`src/rtl/demux_pkg.sv`:
```
// Shared defaults for the 1-to-2 demultiplexer with per-lane memory.
// Lane FIFOs derive their own pointer/count widths from the DEPTH they are given.
package demux_pkg;

    localparam int DEFAULT_WIDTH = 2;
    localparam int DEFAULT_DEPTH = 4;
    localparam int PTR_W         = $clog2(DEFAULT_DEPTH);
    localparam int CNT_W         = PTR_W + 1;

    // Wide enough for any practical lane width; lanes slice the bits they need.
    localparam int                   MAX_WIDTH  = 64;
    localparam logic [MAX_WIDTH-1:0] RESET_DATA = '0;

endpackage

```
`src/rtl/fifo_lane.sv`:
```
// Synchronous FIFO for one demux lane. The registered output tracks the head word
// and keeps the last delivered word once the lane runs empty.
module fifo_lane
    import demux_pkg::*;
#(
    parameter int WIDTH = DEFAULT_WIDTH,
    parameter int DEPTH = DEFAULT_DEPTH
) (
    input  logic             clk,
    input  logic             reset_L,
    input  logic             push,
    input  logic [WIDTH-1:0] din,
    input  logic             pop,
    output logic [WIDTH-1:0] dout,
    output logic             valid,
    output logic             full
);

    localparam int                LPTR_W   = $clog2(DEPTH);
    localparam int                LCNT_W   = LPTR_W + 1;
    localparam logic [LCNT_W-1:0] FULL_CNT = LCNT_W'(DEPTH);
    localparam logic [WIDTH-1:0]  DOUT_RST = RESET_DATA[WIDTH-1:0];

    logic [WIDTH-1:0]  r_mem [DEPTH];
    logic [LPTR_W-1:0] r_wr_ptr;
    logic [LPTR_W-1:0] r_rd_ptr;
    logic [LCNT_W-1:0] r_count;
    logic [WIDTH-1:0]  r_dout;

    logic              w_do_pop;
    logic              w_do_push;
    logic [LCNT_W-1:0] w_cnt_after_pop;
    logic [LPTR_W-1:0] w_next_rd;
    logic [WIDTH-1:0]  w_next_head;

    // A pop on an empty lane is ignored; a push on a full lane is refused.
    assign w_do_pop        = pop & (r_count != '0);
    assign w_do_push       = push & (r_count != FULL_CNT);
    assign w_cnt_after_pop = r_count - LCNT_W'(w_do_pop);
    assign w_next_rd       = r_rd_ptr + LPTR_W'(w_do_pop);

    // Next head: an already stored word if one survives the pop, else the word
    // being written now into an otherwise empty lane, else hold the last value.
    always_comb begin
        w_next_head = r_dout;
        if (w_cnt_after_pop != '0) begin
            w_next_head = r_mem[w_next_rd];
        end else if (w_do_push) begin
            w_next_head = din;
        end
    end

    always_ff @(posedge clk) begin
        if (w_do_push) begin
            r_mem[r_wr_ptr] <= din;
        end
    end

    always_ff @(posedge clk) begin
        if (!reset_L) begin
            r_wr_ptr <= '0;
            r_rd_ptr <= '0;
            r_count  <= '0;
            r_dout   <= DOUT_RST;
        end else begin
            if (w_do_push) begin
                r_wr_ptr <= r_wr_ptr + LPTR_W'(1);
            end
            r_rd_ptr <= w_next_rd;
            r_count  <= w_cnt_after_pop + LCNT_W'(w_do_push);
            r_dout   <= w_next_head;
        end
    end

    assign dout  = r_dout;
    assign valid = (r_count != '0);
    assign full  = (r_count == FULL_CNT);

endmodule

```
`src/rtl/demux_memoria.sv`:
```
// 1-to-2 demultiplexer with memory: each accepted word is routed by selector into
// one of two independent lane FIFOs that drain through their own handshakes.
module demux_memoria
    import demux_pkg::*;
#(
    parameter int WIDTH = DEFAULT_WIDTH,
    parameter int DEPTH = DEFAULT_DEPTH
) (
    input  logic             clk,
    input  logic             reset_L,
    input  logic             selector,
    input  logic [WIDTH-1:0] data_in,
    input  logic             valid_in,
    output logic             ready_out,
    output logic [WIDTH-1:0] data_out0,
    output logic             valid_out0,
    input  logic             pop0,
    output logic [WIDTH-1:0] data_out1,
    output logic             valid_out1,
    input  logic             pop1
);

    logic w_full0;
    logic w_full1;
    logic w_push;
    logic w_push0;
    logic w_push1;

    // Handshakes: an input word transfers on a rising edge when valid_in & ready_out;
    // ready_out reflects the selected lane's fullness before any same-cycle pop, and
    // a stalled producer holds data_in/selector. Lane k transfers when valid_outk & popk.
    assign ready_out = selector ? !w_full1 : !w_full0;
    assign w_push    = valid_in & ready_out;
    assign w_push0   = w_push & !selector;
    assign w_push1   = w_push & selector;

    fifo_lane #(
        .WIDTH (WIDTH),
        .DEPTH (DEPTH)
    ) u_lane0 (
        .clk     (clk),
        .reset_L (reset_L),
        .push    (w_push0),
        .din     (data_in),
        .pop     (pop0),
        .dout    (data_out0),
        .valid   (valid_out0),
        .full    (w_full0)
    );

    fifo_lane #(
        .WIDTH (WIDTH),
        .DEPTH (DEPTH)
    ) u_lane1 (
        .clk     (clk),
        .reset_L (reset_L),
        .push    (w_push1),
        .din     (data_in),
        .pop     (pop1),
        .dout    (data_out1),
        .valid   (valid_out1),
        .full    (w_full1)
    );

endmodule

```
`config.mk`:
```
export PLATFORM = asap7
export DESIGN_NAME = demux_memoria
export DESIGN_NICKNAME = d
export VERILOG_FILES = /design/src/rtl/demux_pkg.sv /design/src/rtl/fifo_lane.sv /design/src/rtl/demux_memoria.sv
export SDC_FILE = /design/constraint.sdc
export NUM_CORES = 1
export LEC_CHECK = 0
export BUFFER_PORTS_ARGS = -buffer_cell BUFx2_ASAP7_75t_R
export CAP_MARGIN = 0
export CORE_MARGIN = 2
export CORE_UTILIZATION = 45
export CORNER = BC
export DETAILED_ROUTE_END_ITERATION = 6
export PLACE_DENSITY_LB_ADDON = 0.15
export SLEW_MARGIN = 25
export SYNTH_ARGS = -nofsm -noshare
export SYNTH_HDL_FRONTEND = slang
export SYNTH_SLANG_ARGS = --single-unit
```
`constraint.sdc`:
```
# times in ps, capacitances in fF
create_clock -name clk -period 350 [get_ports clk]
set_input_delay 70 -clock clk [delete_from_list [all_inputs] [get_ports clk]]
set_output_delay 70 -clock clk [all_outputs]
set_load 0.5 [all_outputs]
```
==> results.cfg, run 1 <==
[timing]
fin_skew_ps = 3.19
period_share_pct = 71.3
setup_viol = 0
hold_viol = 0
rsz0062_at_grt = false
drv_slew = 0
setup_tns_ps = 0
worstMarginPinSlew_ps = 69.3
fin_crit_ps = 250
max_freq_mhz = 4010
slew_headroom_pct = 78.3
whs_ps = 36.2

[power]
internal-power_mw = 0.280
p_seq_share_pct = 51.1
pwr-share-clk_pct = 28.9
p_leak_nw = 17.8
swShare_pct = 28.0
ir_worst_vdd_mv = 2.37
powerDensity_nw_per_um2 = 13200
p_comb_share_pct = 19.9
power_switching_mw = 0.109

[synthesis]
ys_seq_area_share_pct = 37.0
yosys_warnings = 1
syn_nets = 215
ys_ff_latch = 34
syn_inst = 207
synth_cell_types = 28
syn_area_um2 = 26.8
avgSynthCellArea_um2 = 0.129

[global_routing]
grt_pass1_wl_um = 764
grt_max_degree = 13
grt_overflow = 0
grtUsageTotal_pct = 4.23
grt_pass1_vias = 1714

[detailed_routing]
drt_wl_total_um = 460
ant_nets = 0
avgViaCountPerCell = 6.41
wl_m3_um = 243
drt-m2-wl_um = 171
wl_m4_um = 28
post-route-drc-count = 0
drtPass1Iterations = 2
drt_iter0_drc = 93
wire_per_inst_um = 1.68
vias = 1755

[place]
hpwl_um = 351
io_buffers = 14
gp_congestion = 0.570

[run]
drv_cap = 0

[clock_tree]
tritoncts = built
cts_resized = 0
root_buffer = BUFx2
cts.reportedPaths.clkPinSlew_ps = 25
clkLatencyLatePin_ps = 38
ctsHoldBuffers = 0
htreeDepth = 2
clk_path_buf_depth = 2
cts_inserted_buffers = 5
clock-sinks = 34
cts_setup_buffers = 0

[worst_setup_path]
crit_path_end_kind = primary output
critPathKind = flip-flop to primary output
critPathLaunchType = flip-flop
cp.required_ps = 280
path_max_fanout = 11
worstPathArrival_ps = 180

[finish]
drive_gt1_share_pct = 26.8
area_growth_syn_to_layout_pct = 10.2
antenna_cells = 0
nNetsFinal = 227

[floorplan]
dieArea_um2 = 137
core_area_um2 = 55.5
rows = 27
die-width_um = 11.7
die_h_um = 11.7
start_util_pct = 48.3
ios = 15

[worst_hold_path]
hold_path.class = flip-flop to flip-flop

[status]
status = finished, final reports clean
cells in the mapped netlist:
cell type  number  area [um^2]
DFFHQNx1       34         9.91
AND3x1         24         2.10
INVx1          23         1.01
NAND2x1        21         1.84
OAI21x1        12         1.40
OA21x2         10         1.02
AOI21x1         9         1.05
OR3x1           9        0.787
AND2x2          8        0.700
AO21x1          8        0.700
NOR2x1          8        0.700
BUFx2           6        0.437
AND4x1          4        0.408
OA211x2         4        0.467
OR4x1           4        0.408
AO31x2          3        0.700
OA31x2          3        0.656
XNOR2x2         3        0.481
AOI221x1        2        0.408
BUFx3           2        0.175
OA221x2         2        0.467
OR3x2           2        0.204
AND3x2          1        0.102
AO221x1         1        0.146
BUFx6f          1        0.146
OR2x2           1       0.0875
OR5x1           1        0.117
XNOR2x1         1        0.175
critical path, stage by stage, from the launching register on:
cell and delay, ps:
DFFHQNx1 62, AND3x1 52, AOI21x1 11, BUFx2 16
final timing paths:
check                           cells past startpoint           startpoint                   to  slack (ps)
worst max-delay path                                3   u_lane0.r_count[0]            ready_out         100
worst min-delay path                                1  u_lane1.r_mem[1][1]  u_lane1.r_mem[1][1]          36
worst max register to register                      5   u_lane1.r_count[0]      u_lane1.dout[0]         155
worst min register to register                      1  u_lane1.r_mem[1][1]  u_lane1.r_mem[1][1]          36
metal layers:
layer  track usage (%)  vias up  share of wire (%)
M7                   0        -                  0
M6                   0        0                  0
M5                1.65        0                3.5
M4                1.66       14                6.1
M3                9.01       75                 53
M2                8.11      926                 37
M1                   -      740                  -
registers in the layout, summed over array words and instances, names as in the netlist:
signal	count
u_lane0.dout	2
u_lane0.r_wr_ptr	2
u_lane0.r_mem	8
u_lane1.r_rd_ptr	2
u_lane1.r_wr_ptr	2
u_lane1.dout	2
u_lane1.r_count	3
u_lane1.r_mem	8
u_lane0.r_rd_ptr	2
u_lane0.r_count	3
cell usage in the layout (no fill, tap or decap), types with 2 or more instances in the layout:
cell type	instances
OR3x1	9
OA31x2	3
BUFx2	19
AO31x2	3
NAND2x1	21
INVx1	23
OR3x2	2
NOR2x1	8
AND3x1	24
AND2x2	8
OR4x1	4
XNOR2x2	3
OA21x2	10
AOI21x1	9
DFFHQNx1	34
AOI221x1	2
BUFx12	2
AO21x1	8
AND4x1	4
OA221x2	2
OA211x2	4
OAI21x1	12
kinds of logic after synthesis:
family | synth area share, %
AND/OR/NAND/NOR | 27.8
AO/OA/AOI/OAI | 26.2
flip-flops | 37.0
buffers and inverters | 6.58
XOR/XNOR | 2.45
metrics by stage:
step           power, mW  cells  cell area (um^2)  worst slack (ps)  utilization, %
2_1_floorplan      0.272    207              26.8               149               -
3_3_place_gp       0.281    266              28.6               134            51.6
3_5_place_dp       0.283    266              28.6               130            51.6
4_1_cts            0.390    274              29.5               100            53.2
5_1_grt            0.400    274              29.5              92.7            53.2
6_report           0.389    274              29.5               100            53.2
cell type report:
| class | count | area [um^2] |
|---|---|---|
| fillers | 302 | 26.0 |
| multi-input cells | 141 | 15.1 |
| flip-flops and latches | 34 | 9.91 |
| well taps | 54 | 1.57 |
| repair buffers | 14 | 1.02 |
| inverters | 23 | 1.01 |
| clock buffers | 7 | 0.831 |
| clock inverters | 1 | 0.0729 |
power groups by stage:
stage                     logic, mW  registers, mW  clock network [mW]
after floorplan              0.0717          0.200                   0
final                        0.0775          0.199               0.113
after detailed placement     0.0778          0.205                   0
after global routing         0.0817          0.200               0.117
after global placement       0.0766          0.205                   0
after CTS                    0.0781          0.199               0.113
(Power assumes the default switching activity.)
==> run 2, diff against run 1 <==
clock period = 250 ps   (was 350 ps; I/O delays follow)
==> run 2 against run 1 <==
Against the previous run: register-to-register slack got worse by 99 ps; die area unchanged; highest routed layer unchanged; critical path depth unchanged; clock power down 4%; clock skew increased by 0.21 ps; global-route usage barely moved; non-clock buffer count is the same; first-iteration DRC count shrank 44%; sequential power grew 40%; sequential share of layout area rose by 0.37 points.
==> results.cfg, run 2 (synthesized netlist as in run 1, its figures left out) <==
[floorplan]
die-width_um = 11.7
core_area_um2 = 55.5
rows = 27
dieArea_um2 = 137
start_util_pct = 48.3
ios = 15
die_h_um = 11.7

[place]
dpl.cell_count = 266
gp_congestion = 0.571
io_buffers = 14
hpwl_um = 356

[clock_tree]
cts_inserted_buffers = 5
cts_setup_buffers = 0
clk_path_buf_depth = 2
cts_resized = 0
htreeDepth = 2
cts.reportedPaths.clkPinSlew_ps = 24
tritoncts = built
clock-sinks = 34
root_buffer = BUFx2
ctsHoldBuffers = 0
clkLatencyLatePin_ps = 38

[worst_setup_path]
r2r_start = u_lane1.r_count[0]
crit_path_end_kind = primary output
path_max_fanout = 11
crit_path_cell_trace = AND3x1, AOI21x1, BUFx2
worstPathArrival_ps = 177
cp.required_ps = 200
critPathKind = flip-flop to primary output
crit_path_top_delay_cell = DFFHQNx1
r2r-end = u_lane1.dout[0]
critPathLaunchType = flip-flop
reg2regPathDepth = 5
rrSetupSlack_ps = 57
cp_num_buf_inv = 1
cp_top_family = flip-flops
slowest_delay_ps = 61

[worst_hold_path]
hold_end = u_lane1.r_count[0]
min_path_cells = 2
hold_start = reset_L
hold_path.class = input port to flip-flop

[timing]
period_share_pct = 90.9
fin_skew_ps = 3.40
fin_crit_ps = 227
whs_ps = 32.3
setup_viol = 0
hold_viol = 0
worstMarginPinSlew_ps = 67.8
rsz0062_at_grt = false
drv_slew = 0
slew_headroom_pct = 78.8
setup_tns_ps = 0
max_freq_mhz = 4400

[finish]
antenna_cells = 0
num-fill-cells = 323
nNetsFinal = 227
register_area_um2 = 9.91
layoutNonFillerInstCount = 274
area_growth_syn_to_layout_pct = 9.03
mostFrequentLayoutCell = DFFHQNx1
multi_input_area_um2 = 15.1
final_cell_mix = DFFHQNx1, AND3x1, INVx1, NAND2x1, BUFx2
drive_gt1_share_pct = 26.8
largestRegisters = u_lane0.r_mem (8), u_lane1.r_mem (8)

[detailed_routing]
post-route-drc-count = 0
ant_nets = 0
drt_iter0_drc = 52
wl_m3_um = 234
drtPass1Iterations = 2
wire_per_inst_um = 1.67
drt_wl_total_um = 458
wl_m4_um = 29
drt-m2-wl_um = 171
avgViaCountPerCell = 6.53
vias = 1790

[global_routing]
grtUsageTotal_pct = 4.25
grt_pass1_wl_um = 753
grt_max_degree = 13
grt_overflow = 0
grt_pass1_vias = 1683

[power]
ir_worst_vdd_mv = 2.98
p_leak_nw = 17.4
powerDensity_nw_per_um2 = 17000

[status]
status = finished, final reports clean

[run]
drv_cap = 0
## run 2: cell types whose count changed in the layout (fill, tap and decap cells not counted)
| cell | delta |
|---|---|
| BUFx12 | -2 |
| BUFx2 | +2 |
## run 2: how the worst max path moves through the flow
stage                             from              end  depth (start not counted)
finish              u_lane0.r_count[0]        ready_out                          3
global route        u_lane0.r_count[0]        ready_out                          3
CTS                 u_lane0.r_count[0]        ready_out                          3
detailed placement                pop1  u_lane1.dout[0]                          6
global placement                  pop1  u_lane1.dout[0]                          6
floorplan                         pop0  u_lane0.dout[1]                          6
## run 2: power by group
| part | total (mW) | switching, mW | leakage, nW | internal (mW) |
|---|---|---|---|---|
| clock | 0.109 | 0.0697 | 0.353 | 0.0393 |
| sequential | 0.278 | 0.0267 | 5.22 | 0.252 |
| combinational | 0.109 | 0.0511 | 11.9 | 0.0574 |
## run 2: metrics by stage
step                      setup slack [ps]  area (um^2)  util (%)  power [mW]
final                                 22.9         29.2      52.6       0.496
after global routing                  14.5         29.2      52.6       0.510
after CTS                             21.4         29.2      52.6       0.499
after detailed placement              51.2         28.6      51.6       0.396
after global placement                53.8         28.6      51.6       0.394
after floorplan                       68.5         26.8         -       0.381
## run 2: routing by layer
metal,track usage [%],vias to the layer above,share of wire (%)
M6,0,0,0
M4,1.90,17,6.3
M2,8.15,961,37
M3,8.65,72,51
M5,1.95,0,4.8
M7,0,-,0
M1,-,740,-
## run 2: worst reg2reg max path, delay by kind of cell (launching register included)
family | cells | stage delay, ps
AND/OR/NAND/NOR | 3 | 81
flip-flops | 1 | 64
AO/OA/AOI/OAI | 1 | 26
XOR/XNOR | 1 | 24
## run 2: layout make-up
class	instances	share of cell area, %
clock buffer	7	1.75
sequential	34	33.9
inverter	23	3.44
timing repair buffer	14	3.49
clock inverter	1	0.250
multi-input combinational	141	51.7
tap	54	5.39
==> run 3, diff against run 2 <==
==> constraint.sdc (replaced) <==
# times in ps, capacitances in fF
create_clock -name clk -period 226 [get_ports clk]
set_input_delay 33.9 -clock clk [delete_from_list [all_inputs] [get_ports clk]]
set_output_delay 33.9 -clock clk [all_outputs]
set_load 0.5 [all_outputs]
==> run 3 against run 2 <==
Against the previous run: clock skew grew 0.36 ps; cell count grew 0.36%; count of clock-buffer cells in the layout shrank 2; worst setup slack lost 12 ps; combinational power grew 13%; total power grew 12%; largest cell class unchanged; non-clock buffer count grew 1; worst hold slack lost 18 ps.
==> results.cfg, run 3 (synthesized netlist as in run 1, its figures left out) <==
[timing]
setup_viol = 0
setup_tns_ps = 0
max_freq_mhz = 4640
worstMarginPinSlew_ps = 69.2
period_share_pct = 95.3
rsz0062_at_grt = false
hold_viol = 0
drv_slew = 0
fin_skew_ps = 3.77
fin_crit_ps = 215
slew_headroom_pct = 78.4

[power]
power_switching_mw = 0.175
p_leak_nw = 17.6
internal-power_mw = 0.381
finalPower_mw = 0.557
p_comb_share_pct = 22.1
swShare_pct = 31.5
pwr-share-clk_pct = 23.0
powerDensity_nw_per_um2 = 19000
ir_worst_vdd_mv = 3.54
p_seq_share_pct = 54.9

[global_routing]
grt_overflow = 0
use_m4_pct = 1.93
grt_pass1_wl_um = 780
grt_busiest_layer = M3
grtUsageTotal_pct = 4.35
grt_max_degree = 13
m2_usage_pct = 8.41
grt_pass1_vias = 1775
m3_usage_pct = 9.19

[floorplan]
die-width_um = 11.7
die_h_um = 11.7
ios = 15
dieArea_um2 = 137
core_area_um2 = 55.5
rows = 27
start_util_pct = 48.3

[clock_tree]
root_buffer = BUFx2
cts_inserted_buffers = 5
ctsHoldBuffers = 0
clkLatencyLatePin_ps = 40
cts_setup_buffers = 0
htreeDepth = 2
clk_path_buf_depth = 2
cts_resized = 0
cts.reportedPaths.clkPinSlew_ps = 27
clock-sinks = 34
tritoncts = built

[detailed_routing]
drt_wl_total_um = 464
avgViaCountPerCell = 6.45
wire_per_inst_um = 1.69
ant_nets = 0
drtPass1Iterations = 2
post-route-drc-count = 0
vias = 1773
drt_iter0_drc = 55

[worst_setup_path]
cp_top_family = flip-flops
worstPathArrival_ps = 182
cp.required_ps = 192
critPathLaunchType = flip-flop
crit_path_top_delay_cell = DFFHQNx1
critPathKind = flip-flop to primary output
cp_num_buf_inv = 1
crit_path_end_kind = primary output
slowest_delay_ps = 61
crit_path_cell_trace = AND3x1, AOI21x1, BUFx2
path_max_fanout = 11

[run]
drv_cap = 0

[place]
hpwl_um = 360
io_buffers = 14
gp_congestion = 0.572

[status]
status = finished, final reports clean

[finish]
mostFrequentLayoutCell = DFFHQNx1
drive_gt1_share_pct = 27.1
antenna_cells = 0
largestRegisters = u_lane0.r_mem (8), u_lane1.r_mem (8)
final_cell_mix = DFFHQNx1, AND3x1, INVx1, NAND2x1, BUFx2
area_growth_syn_to_layout_pct = 9.47
nNetsFinal = 228

[worst_hold_path]
hold_path.class = input port to flip-flop
run 3: stage by stage:
step / util, % / cells / hold WS, ps / cell area (um^2) / setup WS [ps]
after floorplan: - / 207 / 33.5 / 26.8 / 47.7
after global placement: 51.7 / 267 / 35.4 / 28.7 / 38.7
after detailed placement: 51.7 / 267 / 35.2 / 28.7 / 34.9
after CTS: 52.8 / 275 / 14.6 / 29.3 / 11.5
after global routing: 52.8 / 275 / 13.8 / 29.3 / 3.67
final: 52.8 / 275 / 14.1 / 29.3 / 10.6
run 3: final timing paths:
| check | startpoint | to | slack [ps] | cells after the start |
|---|---|---|---|---|
| worst max-delay path | u_lane0.r_count[0] | ready_out | 11 | 3 |
| worst min-delay path | reset_L | u_lane1.r_wr_ptr[1] | 14 | 2 |
| worst min register to register | u_lane1.r_mem[1][1] | u_lane1.r_mem[1][1] | 36 | 1 |
| worst max register to register | u_lane0.r_count[0] | u_lane0.r_wr_ptr[0] | 35 | 4 |
run 3: power groups by stage:
stage	clock (mW)	combinational, mW	sequential (mW)
6_report	0.128	0.123	0.306
5_1_grt	0.136	0.130	0.308
4_1_cts	0.129	0.124	0.306
3_5_place_dp	0	0.124	0.315
3_3_place_gp	0	0.121	0.315
2_1_floorplan	0	0.111	0.310
run 3: final cells by class:
| class | count | area (um^2) |
|---|---|---|
| flip-flops and latches | 34 | 9.91 |
| repair buffers | 15 | 1.11 |
| fillers | 309 | 26.2 |
| well taps | 54 | 1.57 |
| multi-input cells | 141 | 15.1 |
| clock inverters | 3 | 0.248 |
| clock buffers | 5 | 0.365 |
| inverters | 23 | 1.01 |
run 3: worst reg2reg max path: stages, from the launching register on:
cell and delay, ps:
DFFHQNx1 61, AND3x1 52, NOR2x1 33, XNOR2x2 27
AND2x2 14
run 3: per-layer routing:
layer	part of all wire (%)	wire length, um
M7	0	0
M6	0	0
M5	3.9	18
M4	6.5	30
M3	53	245
M2	37	170
